The PDK used here is ASAP7 with modified .lib files: the timing, capacitance and power values were changed, while the .lef, .gds and wire RC files are unchanged. All results below are for the modified .lib, and differ from what the original PDK gives.

$ cat src/rtl/bsk_pc_rd_dispatch.sv
// Read-command dispatcher: spreads one BSK read command round-robin over BSK_PC HBM
// pseudo-channels, bounds in-flight bursts per channel and pulses done on completion.
module bsk_pc_rd_dispatch #(
  parameter int BSK_PC      = 4,
  parameter int AXI_ADD_W   = 64,
  parameter int BURST_LEN   = 16,
  parameter int BURST_BYTES = 1024,
  parameter int MAX_OUTST   = 8,
  parameter int NB_W        = 16
) (
  input  logic                        clk,
  input  logic                        s_rst_n,
  input  logic                        cmd_vld,
  output logic                        cmd_rdy,
  input  logic [AXI_ADD_W-1:0]        cmd_add,
  input  logic [NB_W-1:0]             cmd_nb,
  output logic [BSK_PC*AXI_ADD_W-1:0] m_axi_araddr,
  output logic [BSK_PC*8-1:0]         m_axi_arlen,
  output logic [BSK_PC-1:0]           m_axi_arvalid,
  input  logic [BSK_PC-1:0]           m_axi_arready,
  input  logic [BSK_PC-1:0]           rlast_vld,
  output logic                        done,
  output logic                        err_underflow
);
  localparam int OW = $clog2(MAX_OUTST + 1);

  typedef enum logic [1:0] {S_IDLE, S_ISSUE, S_DRAIN, S_DONE} state_t;

  state_t               r_state;
  logic [NB_W-1:0]      r_quota  [BSK_PC];
  logic [NB_W-1:0]      r_issued [BSK_PC];
  logic [OW-1:0]        r_outst  [BSK_PC];
  logic [AXI_ADD_W-1:0] r_araddr [BSK_PC];
  logic [BSK_PC-1:0]    r_arvalid;
  logic                 r_cmdRdy;
  logic                 r_done;
  logic                 r_errUnderflow;

  logic [NB_W-1:0]      w_quotaNew   [BSK_PC];
  logic [NB_W-1:0]      w_issuedNext [BSK_PC];
  logic [OW-1:0]        w_outstNext  [BSK_PC];
  logic [BSK_PC-1:0]    w_arHs;
  logic [BSK_PC-1:0]    w_underflow;
  logic [BSK_PC-1:0]    w_canIssue;
  logic                 w_cmdHs;
  logic                 w_allIssued;
  logic                 w_allIdle;

  // Burst i of a command goes to channel i mod BSK_PC; one extra bit keeps nb+BSK_PC-1 from wrapping.
  always_comb begin
    w_cmdHs     = cmd_vld & r_cmdRdy;
    w_allIssued = 1'b1;
    w_allIdle   = 1'b1;
    for (int p = 0; p < BSK_PC; p++) begin
      w_quotaNew[p]   = NB_W'(({1'b0, cmd_nb} + (NB_W+1)'(BSK_PC - 1 - p)) / (NB_W+1)'(BSK_PC));
      w_arHs[p]       = r_arvalid[p] & m_axi_arready[p];
      w_issuedNext[p] = r_issued[p] + NB_W'(w_arHs[p]);
      w_underflow[p]  = rlast_vld[p] & ~w_arHs[p] & (r_outst[p] == '0);
      w_outstNext[p]  = r_outst[p];
      if (w_arHs[p] && !rlast_vld[p])
        w_outstNext[p] = r_outst[p] + OW'(1);
      else if (rlast_vld[p] && !w_arHs[p] && r_outst[p] != '0)
        w_outstNext[p] = r_outst[p] - OW'(1);
      w_canIssue[p] = (w_issuedNext[p] < r_quota[p]) && (w_outstNext[p] < OW'(MAX_OUTST));
      if (r_issued[p] != r_quota[p]) w_allIssued = 1'b0;
      if (r_outst[p] != '0)          w_allIdle   = 1'b0;
    end
  end

  always_ff @(posedge clk) begin
    if (!s_rst_n) begin
      r_state        <= S_IDLE;
      r_cmdRdy       <= 1'b0;
      r_done         <= 1'b0;
      r_errUnderflow <= 1'b0;
      r_arvalid      <= '0;
      for (int p = 0; p < BSK_PC; p++) begin
        r_quota[p]  <= '0;
        r_issued[p] <= '0;
        r_outst[p]  <= '0;
        r_araddr[p] <= '0;
      end
    end else begin
      r_done         <= 1'b0;
      r_errUnderflow <= r_errUnderflow | (|w_underflow);
      for (int p = 0; p < BSK_PC; p++) begin
        r_outst[p]  <= w_outstNext[p];
        r_issued[p] <= w_issuedNext[p];
        if (w_arHs[p]) r_araddr[p] <= r_araddr[p] + AXI_ADD_W'(BURST_BYTES);
      end
      case (r_state)
        S_IDLE: begin
          r_cmdRdy <= ~w_cmdHs;
          // First AR is launched straight from the handshake edge to save a cycle.
          if (w_cmdHs) begin
            for (int p = 0; p < BSK_PC; p++) begin
              r_quota[p]   <= w_quotaNew[p];
              r_issued[p]  <= '0;
              r_araddr[p]  <= cmd_add;
              r_arvalid[p] <= (w_quotaNew[p] != '0) && (w_outstNext[p] < OW'(MAX_OUTST));
            end
            r_state <= (cmd_nb == '0) ? S_DONE : S_ISSUE;
          end
        end
        S_ISSUE: begin
          r_arvalid <= w_canIssue;
          if (w_allIssued) r_state <= S_DRAIN;
        end
        S_DRAIN: begin
          if (w_allIdle) r_state <= S_DONE;
        end
        S_DONE: begin
          r_done  <= 1'b1;
          r_state <= S_IDLE;
        end
        default: r_state <= S_IDLE;
      endcase
    end
  end

  for (genvar g = 0; g < BSK_PC; g++) begin : g_ch
    assign m_axi_araddr[g*AXI_ADD_W +: AXI_ADD_W] = r_araddr[g];
    assign m_axi_arlen[g*8 +: 8]                  = 8'(BURST_LEN - 1);
  end

  assign m_axi_arvalid = r_arvalid;
  assign cmd_rdy       = r_cmdRdy;
  assign done          = r_done;
  assign err_underflow = r_errUnderflow;
endmodule

$ cat config.mk
export PLATFORM = asap7
export DESIGN_NAME = bsk_pc_rd_dispatch
export DESIGN_NICKNAME = d
export VERILOG_FILES = /design/src/rtl/bsk_pc_rd_dispatch.sv
export SDC_FILE = /design/constraint.sdc
export NUM_CORES = 1
export LEC_CHECK = 0
export BUFFER_PORTS_ARGS = -buffer_cell BUFx2_ASAP7_75t_R
export CAP_MARGIN = 30
export CORE_AREA = 1 1 28 28.2
export CORNER = TC
export CTS_BUF_LIST = BUFx4_ASAP7_75t_R
export DETAILED_ROUTE_END_ITERATION = 10
export DIE_AREA = 0 0 29 29.2
export PLACE_DENSITY = 0.72
export SLEW_MARGIN = 5
export SYNTH_ARGS = -nofsm -noshare
export SYNTH_HDL_FRONTEND = slang
export SYNTH_SLANG_ARGS = --single-unit
export TC_NLDM_LIB_FILES = /design/modified/asap7sc7p5t_AO_RVT_TT_nldm_211120.lib /design/modified/asap7sc7p5t_INVBUF_RVT_TT_nldm_220122.lib /design/modified/asap7sc7p5t_OA_RVT_TT_nldm_211120.lib /design/modified/asap7sc7p5t_SIMPLE_RVT_TT_nldm_211120.lib /design/modified/asap7sc7p5t_SEQ_RVT_TT_nldm_220123.lib
$ cat constraint.sdc
# times in ps, capacitances in fF
create_clock -name clk -period 660 [get_ports clk]
set_input_delay 33 -clock clk [delete_from_list [all_inputs] [get_ports clk]]
set_output_delay 33 -clock clk [all_outputs]
set_load 1 [all_outputs]
$ cat asap7_excerpts/config.mk
# From asap7/config.mk (excerpt)
# A value set with ?= is a default, which the design's own settings replace.
export DONT_USE_CELLS          = *x1p*_ASAP7* *xp*_ASAP7*
export DONT_USE_CELLS          += SDF* ICG*
export PLACE_DENSITY ?= 0.60
export MIN_ROUTING_LAYER       ?= M2
export MIN_CLK_ROUTING_LAYER   ?= M4
export MAX_ROUTING_LAYER       ?= M7
$ cat asap7_excerpts/tech.lef
# From asap7/lef/asap7_tech_1x_201209.lef (excerpt)
LAYER M1
  TYPE ROUTING ;
  DIRECTION VERTICAL ;
  PITCH 0.036 ;
  WIDTH 0.018 ;
END M1
LAYER M2
  TYPE ROUTING ;
  DIRECTION HORIZONTAL ;
  WIDTH 0.018 ;
  PITCH 0.045 0.036 ;
END M2
LAYER M3
  TYPE ROUTING ;
  DIRECTION VERTICAL ;
  PITCH 0.036 ;
  WIDTH 0.018 ;
END M3
LAYER M4
  TYPE ROUTING ;
  DIRECTION HORIZONTAL ;
  PITCH 0.048 ;
  WIDTH 0.024 ;
END M4
LAYER M5
  TYPE ROUTING ;
  DIRECTION VERTICAL ;
  PITCH 0.048 ;
  WIDTH 0.024 ;
END M5
LAYER M6
  TYPE ROUTING ;
  DIRECTION HORIZONTAL ;
  PITCH 0.064 ;
  WIDTH 0.032 ;
END M6
LAYER M7
  TYPE ROUTING ;
  DIRECTION VERTICAL ;
  PITCH 0.064 ;
  WIDTH 0.032 ;
  TYPE ROUTING ;
  DIRECTION VERTICAL ;
END M7
# From asap7/lef/asap7sc7p5t_28_R_1x_220121a.lef (excerpt)
SITE asap7sc7p5t
  CLASS CORE ;
  SIZE 0.054 BY 0.270 ;
END asap7sc7p5t
$ cat asap7_excerpts/setRC.tcl
# From asap7/setRC.tcl (excerpt)
# Resistance in kohm and capacitance in fF, per um of wire. Final timing uses extracted values instead.
set_layer_rc -layer M2 -resistance 4.62311E-02 -capacitance 1.84542E-01
set_layer_rc -layer M3 -resistance 3.63251E-02 -capacitance 1.53955E-01
set_layer_rc -layer M4 -resistance 2.03083E-02 -capacitance 1.89434E-01
set_layer_rc -layer M5 -resistance 1.93005E-02 -capacitance 1.71593E-01
set_layer_rc -layer M6 -resistance 1.18619E-02 -capacitance 1.76146E-01
set_layer_rc -layer M7 -resistance 1.25311E-02 -capacitance 1.47030E-01
set_wire_rc -signal -resistance 3.23151E-02 -capacitance 1.73323E-01
set_wire_rc -clock -resistance 5.13971E-02 -capacitance 1.44549E-01
$ cat asap7_excerpts/modified/cells.lib
/* Modified .lib (not the original ASAP7 values) */
/* An excerpt, not the whole library; the values are the modified ones that the flow read. It holds,
   for a selection of cell families, the type with the most instances after synthesis of run 1. Some
   cells of the worst setup path after synthesis of run 1 are included. Some of that path's arcs
   have their delay table, with only the index points near the path's slews and loads. The other
   tables are samples, cut to their first index points. All files have the units and conditions of
   the first. Other cells, attributes and tables are omitted. */
/* /design/modified/asap7sc7p5t_AO_RVT_TT_nldm_211120.lib (modified) */
library (asap7sc7p5t_AO_RVT_TT_nldm_211120) {
  delay_model : table_lookup;
  capacitive_load_unit (1,ff);
  leakage_power_unit : "1pW";
  time_unit : "1ps";
  voltage_unit : "1V";
  nom_voltage : 0.7;
  lu_table_template (delay_template_7x7_x1) {
    variable_1 : input_net_transition;
    variable_2 : total_output_net_capacitance;
  }
  power_lut_template (power_template_7x7_x1) {
    variable_1 : input_transition_time;
    variable_2 : total_output_net_capacitance;
  }
  cell (AO21x1_ASAP7_75t_R) {
    area : 0.08748;
    leakage_power () {
      value : 72.7998;
    }
    pin (Y) {
      direction : output;
      function : "(A1 * A2) + (B)";
      max_capacitance : 46.08;
      timing () {
        related_pin : "A1";
        timing_sense : positive_unate;
        timing_type : combinational;
        cell_rise (delay_template_7x7_x1) {
          index_1 ("5, 10");
          index_2 ("0.72, 1.44");
          values ( \
            "20.8673, 24.9631", \
            "22.2539, 26.3476" \
          );
        }
      }
      internal_power () {
        related_pin : "B";
        when : "(!A1 * !A2)";
        rise_power (power_template_7x7_x1) {
          index_1 ("5, 10, 20");
          index_2 ("0.72, 1.44, 2.88");
          values ( \
            "0.0859112, 0.0893571, 0.0921783", \
            "0.0823752, 0.0856264, 0.0885513", \
            "0.0789106, 0.0816507, 0.0853417" \
          );
        }
      }
    }
    pin (A1) {
      direction : input;
      capacitance : 0.528224;
    }
    pin (A2) {
      direction : input;
      capacitance : 0.541519;
    }
    pin (B) {
      direction : input;
      capacitance : 0.5422;
    }
  }
}
/* /design/modified/asap7sc7p5t_INVBUF_RVT_TT_nldm_220122.lib (modified) */
library (asap7sc7p5t_INVBUF_RVT_TT_nldm_211120) {
  lu_table_template (delay_template_7x7_x1) {
    variable_1 : input_net_transition;
    variable_2 : total_output_net_capacitance;
  }
  power_lut_template (power_template_7x7_x1) {
    variable_1 : input_transition_time;
    variable_2 : total_output_net_capacitance;
  }
  cell (BUFx2_ASAP7_75t_R) {
    area : 0.0729;
    leakage_power () {
      value : 130.969;
    }
    pin (Y) {
      direction : output;
      function : "A";
      max_capacitance : 92.16;
      timing () {
        related_pin : "A";
        timing_sense : positive_unate;
        timing_type : combinational;
        cell_fall (delay_template_7x7_x1) {
          index_1 ("5, 10, 20, 40");
          index_2 ("2.88, 5.76, 11.52");
          values ( \
            "23.0239, 28.6551, 39.0108", \
            "24.8504, 30.4823, 40.8385", \
            "28.6964, 34.2566, 44.7219", \
            "35.7611, 41.4151, 51.813" \
          );
        }
      }
      internal_power () {
        related_pin : "A";
        rise_power (power_template_7x7_x1) {
          index_1 ("5, 10, 20");
          index_2 ("1.44, 2.88, 5.76");
          values ( \
            "0.14251, 0.149325, 0.155479", \
            "0.139521, 0.145771, 0.15274", \
            "0.1333, 0.137289, 0.141764" \
          );
        }
      }
    }
    pin (A) {
      direction : input;
      capacitance : 0.443452;
    }
  }
  cell (INVx1_ASAP7_75t_R) {
    area : 0.04374;
    leakage_power () {
      value : 46.5545;
    }
    pin (Y) {
      direction : output;
      function : "!A";
      max_capacitance : 46.08;
      timing () {
        related_pin : "A";
        timing_sense : negative_unate;
        timing_type : combinational;
        cell_rise (delay_template_7x7_x1) {
          index_1 ("5, 10");
          index_2 ("0.72, 1.44");
          values ( \
            "8.84115, 12.5968", \
            "11.1352, 14.8684" \
          );
        }
      }
    }
    pin (A) {
      direction : input;
      capacitance : 0.650924;
    }
  }
}
/* /design/modified/asap7sc7p5t_OA_RVT_TT_nldm_211120.lib (modified) */
library (asap7sc7p5t_OA_RVT_TT_nldm_211120) {
  lu_table_template (delay_template_7x7_x1) {
    variable_1 : input_net_transition;
    variable_2 : total_output_net_capacitance;
  }
  cell (OA21x2_ASAP7_75t_R) {
    area : 0.10206;
    pin (Y) {
      direction : output;
      function : "(A1 * B) + (A2 * B)";
      max_capacitance : 92.16;
      timing () {
        related_pin : "A2";
        timing_sense : positive_unate;
        timing_type : combinational;
        cell_fall (delay_template_7x7_x1) {
          index_1 ("10, 20, 40, 80");
          index_2 ("1.44, 2.88");
          values ( \
            "36.6647, 41.7229", \
            "41.2646, 46.3208", \
            "50.0517, 55.1372", \
            "62.6765, 68.075" \
          );
        }
      }
    }
    pin (A1) {
      direction : input;
      capacitance : 0.477028;
    }
    pin (A2) {
      direction : input;
      capacitance : 0.503006;
    }
    pin (B) {
      direction : input;
      capacitance : 0.492482;
    }
  }
  cell (OAI21x1_ASAP7_75t_R) {
    area : 0.11664;
    leakage_power () {
      value : 133.081;
    }
    pin (Y) {
      direction : output;
      function : "(!A1 * !A2) + (!B)";
      max_capacitance : 46.08;
    }
    pin (A1) {
      direction : input;
      capacitance : 0.956664;
    }
    pin (A2) {
      direction : input;
      capacitance : 0.819147;
    }
    pin (B) {
      direction : input;
      capacitance : 1.07559;
    }
  }
}
/* /design/modified/asap7sc7p5t_SIMPLE_RVT_TT_nldm_211120.lib (modified) */
library (asap7sc7p5t_SIMPLE_RVT_TT_nldm_211120) {
  lu_table_template (delay_template_7x7_x1) {
    variable_1 : input_net_transition;
    variable_2 : total_output_net_capacitance;
  }
  cell (AND3x1_ASAP7_75t_R) {
    area : 0.08748;
    leakage_power () {
      value : 76.5776;
    }
    pin (Y) {
      direction : output;
      function : "(A * B * C)";
      max_capacitance : 46.08;
      timing () {
        related_pin : "A";
        timing_sense : positive_unate;
        timing_type : combinational;
        cell_rise (delay_template_7x7_x1) {
          index_1 ("5, 10");
          index_2 ("0.72, 1.44, 2.88");
          values ( \
            "31.1025, 36.4736, 45.659", \
            "32.9426, 38.3808, 47.4607" \
          );
        }
      }
    }
    pin (A) {
      direction : input;
      capacitance : 0.542575;
    }
    pin (B) {
      direction : input;
      capacitance : 0.508774;
    }
    pin (C) {
      direction : input;
      capacitance : 0.508107;
    }
  }
  cell (MAJx2_ASAP7_75t_R) {
    area : 0.13122;
    leakage_power () {
      value : 127.817;
    }
    pin (Y) {
      direction : output;
      function : "(A * B) + (A * C) + (B * C)";
      max_capacitance : 92.16;
      timing () {
        related_pin : "A";
        timing_sense : positive_unate;
        timing_type : combinational;
        cell_rise (delay_template_7x7_x1) {
          index_1 ("5, 10, 20");
          index_2 ("1.44, 2.88, 5.76");
          values ( \
            "29.6568, 34.9194, 43.8547", \
            "31.6756, 36.9277, 45.8626", \
            "36.1024, 41.3339, 50.2678" \
          );
        }
      }
    }
    pin (A) {
      direction : input;
      capacitance : 0.496023;
    }
    pin (B) {
      direction : input;
      capacitance : 0.935999;
    }
    pin (C) {
      direction : input;
      capacitance : 0.795978;
    }
  }
  cell (NAND2x1_ASAP7_75t_R) {
    area : 0.08748;
    leakage_power () {
      value : 114.957;
    }
    pin (Y) {
      direction : output;
      function : "(!A) + (!B)";
      max_capacitance : 46.08;
      timing () {
        related_pin : "A";
        timing_sense : negative_unate;
        timing_type : combinational;
        cell_rise (delay_template_7x7_x1) {
          index_1 ("5, 10");
          index_2 ("0.72, 1.44, 2.88");
          values ( \
            "12.1412, 15.6093, 22.3737", \
            "14.1482, 17.7302, 24.472" \
          );
        }
      }
    }
    pin (A) {
      direction : input;
      capacitance : 0.841656;
    }
    pin (B) {
      direction : input;
      capacitance : 0.841781;
    }
  }
  cell (NOR2x1_ASAP7_75t_R) {
    area : 0.08748;
    leakage_power () {
      value : 70.574;
    }
    pin (Y) {
      direction : output;
      function : "(!A * !B)";
      max_capacitance : 46.08;
      timing () {
        related_pin : "B";
        timing_sense : negative_unate;
        timing_type : combinational;
        cell_rise (delay_template_7x7_x1) {
          index_1 ("5, 10, 20");
          index_2 ("0.72, 1.44, 2.88");
          values ( \
            "11.4257, 15.5164, 23.4461", \
            "13.5017, 17.6939, 25.5376", \
            "17.0663, 21.997, 30.056" \
          );
        }
      }
    }
    pin (A) {
      direction : input;
      capacitance : 0.741006;
    }
    pin (B) {
      direction : input;
      capacitance : 0.752713;
    }
  }
  cell (OR3x1_ASAP7_75t_R) {
    area : 0.08748;
    leakage_power () {
      value : 81.0049;
    }
    pin (Y) {
      direction : output;
      function : "(A) + (B) + (C)";
      max_capacitance : 46.08;
    }
    pin (A) {
      direction : input;
      capacitance : 0.449547;
    }
    pin (B) {
      direction : input;
      capacitance : 0.420327;
    }
    pin (C) {
      direction : input;
      capacitance : 0.420544;
    }
  }
  cell (OR4x1_ASAP7_75t_R) {
    area : 0.10206;
    pin (Y) {
      direction : output;
      function : "(A) + (B) + (C) + (D)";
      max_capacitance : 46.08;
      timing () {
        related_pin : "B";
        timing_sense : positive_unate;
        timing_type : combinational;
        cell_fall (delay_template_7x7_x1) {
          index_1 ("20, 40, 80");
          index_2 ("0.72, 1.44, 2.88, 5.76");
          values ( \
            "36.7856, 40.7721, 47.2346, 58.059", \
            "41.3334, 45.3065, 51.8087, 62.621", \
            "48.4021, 52.5885, 59.2798, 70.3951" \
          );
        }
      }
    }
    pin (A) {
      direction : input;
      capacitance : 0.453093;
    }
    pin (B) {
      direction : input;
      capacitance : 0.41941;
    }
    pin (C) {
      direction : input;
      capacitance : 0.416311;
    }
    pin (D) {
      direction : input;
      capacitance : 0.431096;
    }
  }
  cell (TIEHIx1_ASAP7_75t_R) {
    area : 0.04374;
    leakage_power () {
      value : 0.762845;
    }
    pin (H) {
      direction : output;
      function : "1";
    }
  }
  cell (XNOR2x2_ASAP7_75t_R) {
    area : 0.16038;
    leakage_power () {
      value : 184.499;
    }
    pin (Y) {
      direction : output;
      function : "(A * B) + (!A * !B)";
      max_capacitance : 92.16;
      timing () {
        related_pin : "A";
        timing_sense : positive_unate;
        timing_type : combinational;
        when : "B";
        cell_rise (delay_template_7x7_x1) {
          index_1 ("5, 10");
          index_2 ("1.44, 2.88, 5.76");
          values ( \
            "21.2269, 24.8092, 30.9613", \
            "22.3461, 25.928, 32.0812" \
          );
        }
      }
    }
    pin (A) {
      direction : input;
      capacitance : 0.797577;
    }
    pin (B) {
      direction : input;
      capacitance : 0.771085;
    }
  }
}
/* /design/modified/asap7sc7p5t_SEQ_RVT_TT_nldm_220123.lib (modified) */
library (asap7sc7p5t_SEQ_RVT_TT_nldm_220123) {
  lu_table_template (delay_template_7x7) {
    variable_1 : input_net_transition;
    variable_2 : total_output_net_capacitance;
  }
  power_lut_template (passive_power_template_7x1) {
    variable_1 : input_transition_time;
  }
  cell (DFFHQNx1_ASAP7_75t_R) {
    area : 0.2916;
    leakage_power () {
      value : 264.198;
    }
    pin (QN) {
      direction : output;
      function : "IQN";
      max_capacitance : 46.08;
      timing () {
        related_pin : "CLK";
        timing_sense : non_unate;
        timing_type : rising_edge;
        cell_fall (delay_template_7x7) {
          index_1 ("5, 10");
          index_2 ("2.88, 5.76, 11.52");
          values ( \
            "65.4288, 79.222, 102.123", \
            "67.3582, 81.1519, 104.047" \
          );
        }
      }
    }
    pin (CLK) {
      direction : input;
      capacitance : 0.493725;
      internal_power () {
        when : "(!D * !QN)";
        fall_power (passive_power_template_7x1) {
          index_1 ("5, 10");
          values ( \
            "0.682866, 0.678782" \
          );
        }
      }
    }
    pin (D) {
      direction : input;
      capacitance : 0.581175;
    }
    ff (IQN,IQNN) {
      clocked_on : "CLK";
      next_state : "!D";
    }
  }
}
# results with the modified .lib
# Word-level counts from Yosys, hierarchy flattened
# Memory sizes are Yosys's and may differ from the RTL's.
# Index checks and enable logic that the tools add are counted.
# totals
input_bits,91
mem_count,4
register_bits,9
elab_cells,201
mem_bits_rw,396
output_inout_bits,295
# classes
order_cmp,8
bitwise,43
n_mux,66
reduce_logical,46
addsub,19
eq_ne,10
# memory_table
memory,depth,width,read_ports,rd_clocked_by_memory_dff,write_ports,line,text
r_araddr,4,64,4,0,4,33,logic [AXI_ADD_W-1:0] r_araddr [BSK_PC];
r_issued,4,16,4,0,4,31,logic [NB_W-1:0] r_issued [BSK_PC];
r_quota,4,15,4,0,4,30,logic [NB_W-1:0] r_quota [BSK_PC];
r_outst,4,4,4,0,4,32,logic [OW-1:0] r_outst [BSK_PC];
# op_table
operator,n
2-to-1 mux 64 bit,8
adder 64 x 11 -> 64 bit (second input constant),4
2-to-1 mux 16 bit,8
adder 16 x 1 -> 16 bit,4
< comparator 16 bit,4
!= test 16 bit,4
nonzero test 16 bit,4
2-to-1 mux 15 bit,4
2-to-1 mux 4 bit,13
adder 16 x 2 -> 17 bit (second input constant),2
2-to-1 mux 1 bit,27
bitwise OR 1 bit,25
logical AND 1 bit,20
adder 16 x 1 -> 17 bit (second input constant),1
adder 4 x 1 -> 4 bit (second input constant),4
logical NOT 16 bit,1
logical NOT 4 bit,4
< comparator 4 bit (second input constant),4
nonzero test 4 bit,4
subtractor 4 x 1 -> 4 bit (second input constant),4
AND 1 bit,13
logical NOT 1 bit,8
2-to-1 mux 2 bit,4
one-hot mux 2 bit (4 select lines),1
other kinds (10),17

# Longest topological paths before layout
# Gate-level depths: netlist of run 1.
# logic_depth
depth_word,10
ltp_mapped,12
mapped_depth_nobuf,9

# Least setup slack after synthesis of run 1
# Ideal clock, no wire load.
# synth_timing
kind,register -> register
from,memory r_araddr[2][11]
to,memory r_araddr[2][63]
path_buffers,2
synth_period_minus_slack_ps,505.6
t_required_ps,636.7
stages_incl_launch_ff,12
path_slack_ps,154.4
t_arrival_ps,482.3
setup_time_ps,23.3
cell_sequence,DFFHQNx1 > OR3x1 > BUFx2 > OR5x1 > OR5x1 > BUFx2 > OR4x1 > OR4x1 > OR4x1 > OA21x2 > OA21x2 > NOR2x1
# synth_rtl
element,line
from (decl),33

# The excerpt's cells in the synthesized netlist of run 1
# synth_cell_usage
cell,n,area_um2
INVx1,412,18.021
DFFHQNx1,394,114.890
BUFx2,263,19.173
AO21x1,237,20.733
OR3x1,197,17.234
NAND2x1,192,16.796
AND3x1,153,13.384
OAI21x1,130,15.163
OR4x1,121,12.349
XNOR2x2,91,14.595
OA21x2,82,8.369
NOR2x1,59,5.161
MAJx2,3,0.394
TIEHIx1,1,0.044
other types (26),688,83.558
all cells,3023,359.864

# Slew, load and delay along the worst setup path after synthesis of run 1
# Ideal clock, no wire load.
# synth_launch
kind,register -> register
launch_clk_at_ps,0.0
# synth_path_arcs
cell,arc,edge_in_out,input_transition_ps,load_fF,cell_delay_ps,t_out_ps
DFFHQNx1,CLK->QN,rise->fall,0.0,3.07,64.4,64.4
OR3x1,B->Y,fall->fall,40.2,0.44,33.4,97.8
BUFx2,A->Y,fall->fall,10.6,4.90,29.0,126.8
OR5x1,D->Y,fall->fall,22.3,2.92,59.0,185.8
OR5x1,C->Y,fall->fall,31.3,0.44,45.7,231.5
BUFx2,A->Y,fall->fall,13.9,4.44,29.4,260.9
OR4x1,B->Y,fall->fall,20.8,2.58,46.1,306.9
OR4x1,B->Y,fall->fall,26.5,1.79,43.8,350.8
OR4x1,D->Y,fall->fall,21.3,1.68,44.1,394.8
OA21x2,A2->Y,fall->fall,20.6,0.50,38.3,433.1
OA21x2,A2->Y,fall->fall,12.4,0.75,35.4,468.4
NOR2x1,B->Y,fall->rise,13.4,0.58,13.8,482.3
# synth_capture
t_arrival_ps,482.3
t_required_ps,636.7
path_slack_ps,154.4

# results with the modified .lib
==> qor.yml, run 1 <==
pwr:
  p_int_uw: 1720
  clkPwrFrac: 0.234
  power_density_nw_per_um2: 6180
  p_comb_frac: 0.310
  fin_total_pwr_uw: 2540
  swShare: 0.321
  p_switching_uw: 816
  cellLeakagePower_uw: 0.361
  vdd_drop_max_uv: 2780
  seqPwrFrac: 0.455
cells_and_area:
  layoutNonFillerInstCount: 3821
  final_cell_area_um2: 411
  area_growth_pct: 14.2
  drive_gt1_frac: 0.350
  n_antenna_cell: 0
  nFillCells: 3763
  nNetsFinal: 3601
floorplan:
  die_h_um: 29.2
  core_um2: 728
  dieArea_um2: 847
  ios: 386
  rows: 100
  initial_core_util: 0.495
  die_x_um: 29
timing:
  slew_headroom: 0.310
  fin_skew_ps: 9.19
  slew_viol_final: 0
  fin_crit_sh: 0.865
  setup_violations: 0
  tns_ps: 0
  fmaxAchievable_ghz: 1.75
  worstMarginPinSlew_ps: 221
  hold_ws_ps: 4.88
  rsz0062_at_grt: "false"
  period_needed_ps: 571
  hold_violations: 0
clock_tree:
  clk_pin_slew_worst_paths_ps: 17
  clk_latency_ps: 116
  cts_tree: "done"
  cts_buffer_depth: 3
  htree_levels: 3
  cts_root_buffer: "BUFx4"
  cts_sinks: 394
  cts_buffers: 87
drt:
  dr_total_vias: 32100
  wire_per_inst_um: 2.90
  ant_nets: 0
  dr.pass1.iters: 4
  drt_iter0_drc: 1020
  viasPerCell: 8.41
  wl_um: 11100
  drc_errors: 0
hold_path:
  hold_class: "in -> reg"
placed_design:
  gp_congestion: 0.617
  port_buffers: 353
  dp_hpwl_um: 8210
  dpl.cell_count: 3429
  postPlaceCellArea_um2: 379
yosys:
  synth.area.top_cells: "DFFHQNx1 32%, AO21x1 5.8%, BUFx2 5.3%"
  yosys.area.top_type_share: 0.319
  synthXorXnorAreaFrac: 0.0718
  synth_most_common_cell: "INVx1"
  synth-simple-area-share: 0.250
  synth_ff_type: "DFFHQNx1"
  synth.largest_area_cell: "DFFHQNx1"
  syn_inst: 3023
  synth_fa_ha_area_frac: 0.00109
  synth_compound_area_frac: 0.254
  synthTopCellsByCount: "412 x INVx1, 394 x DFFHQNx1, 263 x BUFx2"
  avgSynthCellArea_um2: 0.119
  yosys_warnings: 1
  synthArstFlopShare: 0
  syn_area_um2: 360
  yosysSeqAreaShare: 0.319
  synth_comb_area_leader: "compound AO/OA/AOI/OAI gates"
  synth_seq_cells: 394
  yosysUniqueCellTypes: 40
grt:
  grt.total_usage: 0.151
  grt_use_m4: 0.0513
  grt-ovfl-total: 0
  first_global_vias: 28700
  grt_max_degree: 66
  use_m3: 0.316
  grt_pass1_wl_um: 16200
  gr-max-usage-layer: "M3"
  use_m2: 0.314
setup_path:
  crit_path_end_kind: "register"
  setup.worst_path.class: "reg -> reg"
  cp_slowest_cell: "OR5x1"
  path_cells: "OR5x1, OR4x1, OR3x1, OR3x1, OR4x1, OR5x1, NOR2x1, AO32x1, BUFx2, AO32x1"
  crit_buf_inv: 1
  slowest_delay_ps: 78
  arrival_ps: 668
  path_delay_family: "simple AND/OR/NAND/NOR gates"
  startpoint_type: "register"
  cp_max_fo: 12
  crit_required_ps: 757
job:
  maxCapViolations: 0
outcome:
  status: "finished, final reports clean"
==> registers in the layout (all words and copies together) (netlist names) <==
signal,count
r_outst,16
r_issued,64
r_quota,59
r_state,2
err_underflow,1
r_araddr,246
done,1
cmd_rdy,1
m_axi_arvalid,4
==> metrics by stage <==
stage	util	setup slack (ps)
finish	0.565	88.8
global route	0.565	84.4
CTS	0.564	105
detailed placement	0.520	122
global placement	0.520	132
floorplan	-	154
==> cell type report <==
type	count	area [um2]	area share
inverters	412	18.0	0.0438
multi-input cells	1951	208	0.505
clock inverters	9	0.583	0.00142
tie cells	32	1.40	0.00340
repair buffers	632	47.0	0.114
well taps	251	7.32	0.0178
clock buffers	140	14.3	0.0348
flip-flops and latches	394	115	0.279
==> path summary, 6_finish.rpt <==
kind                                 from                           end  slack, ps  cells after the start
max             r_araddr[0][10]$_DFFE_PP_     r_araddr[0][60]$_DFFE_PP_         89                     10
min                           cmd_add[21]     r_araddr[2][21]$_DFFE_PP_          5                      4
max reg2reg     r_araddr[0][10]$_DFFE_PP_     r_araddr[0][60]$_DFFE_PP_         89                     10
min reg2reg  r_araddr[2][4]$_SDFFCE_PN0P_  r_araddr[2][4]$_SDFFCE_PN0P_         61                      1
==> what timing repair did <==
item / 4_1_cts / 5_1_grt
hold buffers: 229 / 14
setup buffers: 0 / 0
hold endpoints to repair: 257 / 24
gates resized for setup: 0 / 0
==> routing by layer <==
metal / share of wire / wire length (um)
M7: 0 / 0
M6: 0.0014 / 15
M5: 0.058 / 638
M4: 0.14 / 1580
M3: 0.50 / 5520
M2: 0.30 / 3340
==> tightest hold or removal path, delay by kind of cell <==
family	cells	cell delay (ps)
compound gates	1	29
buf+inv	2	38
simple gates	1	35
==> placed cells by master (no fill, tap or decap), drive strengths merged, types with 2 or more instances in the layout <==
cell    count
OAI21     130
AND3      153
TIELO      16
AO22       28
NOR3        9
XNOR2      91
AND2       70
OR4       121
AO32      114
OR5        57
AOI21      49
OA211      54
NAND2     192
XOR2       70
AO33        2
NOR2       59
MAJ         3
INV       421
OA221       4
TIEHI      16
BUF       772
AND4       26
OR2        84
AOI22      50
AO221      30
OR3       197
OA21       82
AND5        7
OAI22      12
AOI211      8
DFFHQN    394
OA22        5
AO21      237
AO222       2
==> kinds of logic after synthesis <==
| logic type | Yosys count |
|---|---|
| AND/OR/NAND/NOR | 975 |
| AO/OA/AOI/OAI | 812 |
| adder cells (fa/ha/maj) | 3 |
| XOR/XNOR | 161 |
| flip-flops | 394 |
| other | 2 |
| buffers and inverters | 676 |
==> power groups by stage <==
stage               combinational, uW  clock, uW  sequential, uW
finish                            788        595            1160
global route                      818        623            1160
CTS                               778        591            1150
detailed placement                749          0            1180
global placement                  743          0            1180
floorplan                         604          0            1160
(Power assumes the default switching activity.)
==> inputs of run 2 (changes only) <==
BUFFER_PORTS_ARGS = -buffer_cell BUFx3_ASAP7_75t_R   (was -buffer_cell BUFx2_ASAP7_75t_R)
clock period = 554 ps   (was 660 ps; I/O delays follow)
# results with the modified .lib
==> run 2 against run 1 <==
Against the previous run:
- critical path depth down 1
- non-clock buffer count increased by 55
- largest cell class unchanged
- hold slack better by 2.7 ps
- routed wire length up 0.78%
- sequential power increased by 18%
- sequential cell count did not move
==> qor.yml, run 2 (synthesis gave the netlist of run 1 again) <==
outcome:
  status: "finished, final reports clean"  # unchanged
hold_path:
  min_path_cells: 5  # was 4
  hold_class: "in -> reg"  # unchanged
  holdCritStartpoint: "cmd_add[42]"  # was cmd_add[21]
  whs_endpoint: "r_araddr[0][42]$_DFFE_PP_"  # was r_araddr[2][21]$_DFFE_PP_
floorplan:
  dieArea_um2: 847  # unchanged
  die_h_um: 29.2  # unchanged
  core_um2: 728  # unchanged
  rows: 100  # unchanged
  initial_core_util: 0.495  # unchanged
  ios: 386  # unchanged
  die_x_um: 29  # unchanged
setup_path:
  crit_required_ps: 653  # was 757 ps
  path_cells: "OR5x1, OR4x2, OR3x1, OR3x1, OR4x1, OR5x1, NOR2x1, AO32x1, AO32x1"  # was OR5x1, OR4x1, OR3x1, OR3x1, OR4x1, OR5x1, NOR2x1, AO32x1, BUFx2, AO32x1
  slowest_delay_ps: 79  # was 78 ps
  cp_max_fo: 12  # unchanged
  startpoint_type: "register"  # unchanged
  worstReg2RegEnd: "r_araddr[0][63]$_DFFE_PP_"  # was r_araddr[0][60]$_DFFE_PP_
  crit_path_end_kind: "register"  # unchanged
  setup.worst_path.class: "reg -> reg"  # unchanged
  cp_slowest_cell: "OR5x1"  # unchanged
  r2r_slack_ps: 15  # was 89 ps
  path_delay_family: "simple AND/OR/NAND/NOR gates"  # unchanged
  crit_buf_inv: 0  # was 1
  reg2regPathDepth: 9  # was 10
  arrival_ps: 638  # was 668 ps
  cp.depth: 9  # was 10
  reg2reg_from: "r_araddr[0][11]$_DFFE_PP_"  # was r_araddr[0][10]$_DFFE_PP_
clock_tree:
  cts_buffers: 87  # unchanged
  cts_buffer_depth: 3  # unchanged
  cts_sinks: 394  # unchanged
  clk_latency_ps: 116  # about the same
  htree_levels: 3  # unchanged
  cts_root_buffer: "BUFx4"  # unchanged
  cts_tree: "done"  # unchanged
  clk_pin_slew_worst_paths_ps: 18  # was 17 ps
placed_design:
  place_ws_ps: 19.0  # was 122 ps
  gp_congestion: 0.616  # was 0.617
  dp_hpwl_um: 8230  # was 8210 um
  port_buffers: 353  # unchanged
  postPlaceCellArea_um2: 386  # was 379 um2
timing:
  tns_ps: 0  # unchanged
  setup_violations: 0  # unchanged
  slew_viol_final: 0  # unchanged
  slew_headroom: 0.303  # was 0.310
  fin_skew_ps: 10.1  # was 9.19 ps
  layout_setup_ws_ps: 14.8  # was 88.8 ps
  worstMarginPinSlew_ps: 223  # was 221 ps
  fmaxAchievable_ghz: 1.85  # was 1.75 GHz
  fin_crit_sh: 0.973  # was 0.865
  period_needed_ps: 539  # was 571 ps
  hold_violations: 0  # unchanged
  rsz0062_at_grt: "false"  # unchanged
drt:
  ant_nets: 0  # unchanged
  wirelength_m2_um: 3430  # was 3340 um
  drt_iter0_drc: 888  # was 1020
  drc_errors: 0  # unchanged
  viasPerCell: 8.34  # was 8.41
  dr_total_vias: 32200  # was 32100
  dr_wl_m3_um: 5680  # was 5520 um
  wire_per_inst_um: 2.89  # was 2.90 um
  wl_um: 11200  # was 11100 um
  dr.pass1.iters: 5  # was 4
  wl_m4_um: 1540  # was 1580 um
grt:
  grt_pass1_wl_um: 16400  # was 16200 um
  grt_max_degree: 69  # was 66
  first_global_vias: 29000  # was 28700
  grt.total_usage: 0.153  # was 0.151
  grt-ovfl-total: 0  # unchanged
cells_and_area:
  mostFrequentLayoutCells: "413 x INVx1, 394 x DFFHQNx1, 394 x BUFx3, 279 x BUFx2, 237 x AO21x1"  # was 595 x BUFx2, 413 x INVx1, 394 x DFFHQNx1, 237 x AO21x1, 197 x OR3x1
  nNetsFinal: 3656  # was 3601
  largest_register_ffs: 246  # unchanged
  top_register: "r_araddr"  # unchanged
  drive_gt1_frac: 0.358  # was 0.350
  n_antenna_cell: 0  # unchanged
  area_growth_pct: 16.6  # was 14.2%
  top_regs: "r_araddr x246, r_issued x64, r_quota x59"  # unchanged
  final_cell_area_um2: 420  # was 411 um2
  final_common_cell: "INVx1"  # was BUFx2
job:
  maxCapViolations: 0  # unchanged
pwr:
  power_density_nw_per_um2: 7200  # was 6180 nW/um2
  cellLeakagePower_uw: 0.386  # was 0.361 uW
  vdd_drop_max_uv: 3760  # was 2780 uV
  fin_total_pwr_uw: 3020  # was 2540 uW
run 2: repair_timing:
action                                  CTS  global route
setup buffers                             0             0
hold buffers                            271             8
gates resized for setup                   0             1
endpoints found under the hold margin   284             7
endpoints found under the setup margin    0             1
run 2: metal layers:
layer	vias to the layer above	GRT usage
M1	11600	-
M2	17200	0.316
M3	2926	0.328
M4	500	0.0525
M5	2	0.0470
M6	0	0
M7	-	0
run 2: tightest hold or removal path, cell delays in order:
cell,delay (ps)
BUFx2,16
BUFx3,18
BUFx2,21
NAND2x1,36
AOI22x1,18
run 2: worst max path at each step:
stage,startpoint,slack (ps),end
CTS,r_araddr[0][11]$_DFFE_PP_,19,r_araddr[0][63]$_DFFE_PP_
floorplan,r_araddr[2][11]$_DFFE_PP_,48,r_araddr[2][63]$_DFFE_PP_
global route,r_araddr[0][11]$_DFFE_PP_,4,r_araddr[0][63]$_DFFE_PP_
finish,r_araddr[0][11]$_DFFE_PP_,15,r_araddr[0][63]$_DFFE_PP_
global placement,r_araddr[0][13]$_DFFE_PP_,28,r_araddr[0][56]$_DFFE_PP_
detailed placement,r_araddr[0][13]$_DFFE_PP_,19,r_araddr[0][63]$_DFFE_PP_
run 2: layout make-up:
type                            instances  area [um2]
Tie cell                               32        1.40
Sequential cell                       394         115
Clock inverter                          9       0.539
Fill cell                            3782         308
Tap cell                              251        7.32
Inverter                              412        18.0
Timing Repair Buffer                  687        56.8
Multi-Input combinational cell       1951         208
Clock buffer                          127        13.0
run 2: report_power, final:
part           total [uW]  internal (uW)  switching, uW  leakage, uW
clock network         666            334            332       0.0150
logic                 983            474            509        0.271
registers            1370           1250            126       0.0999
total                3020           2050            967        0.386
run 2: per-stage QoR:
stage / std cells / utilization / hold slack (ps)
6_report: 3863 / 0.577 / 7.58
5_1_grt: 3863 / 0.577 / 0.655
4_1_cts: 3855 / 0.576 / 0.361
3_5_place_dp: 3448 / 0.530 / 59.1
3_3_place_gp: 3448 / 0.530 / 58.8
2_1_floorplan: 3053 / - / 39.6
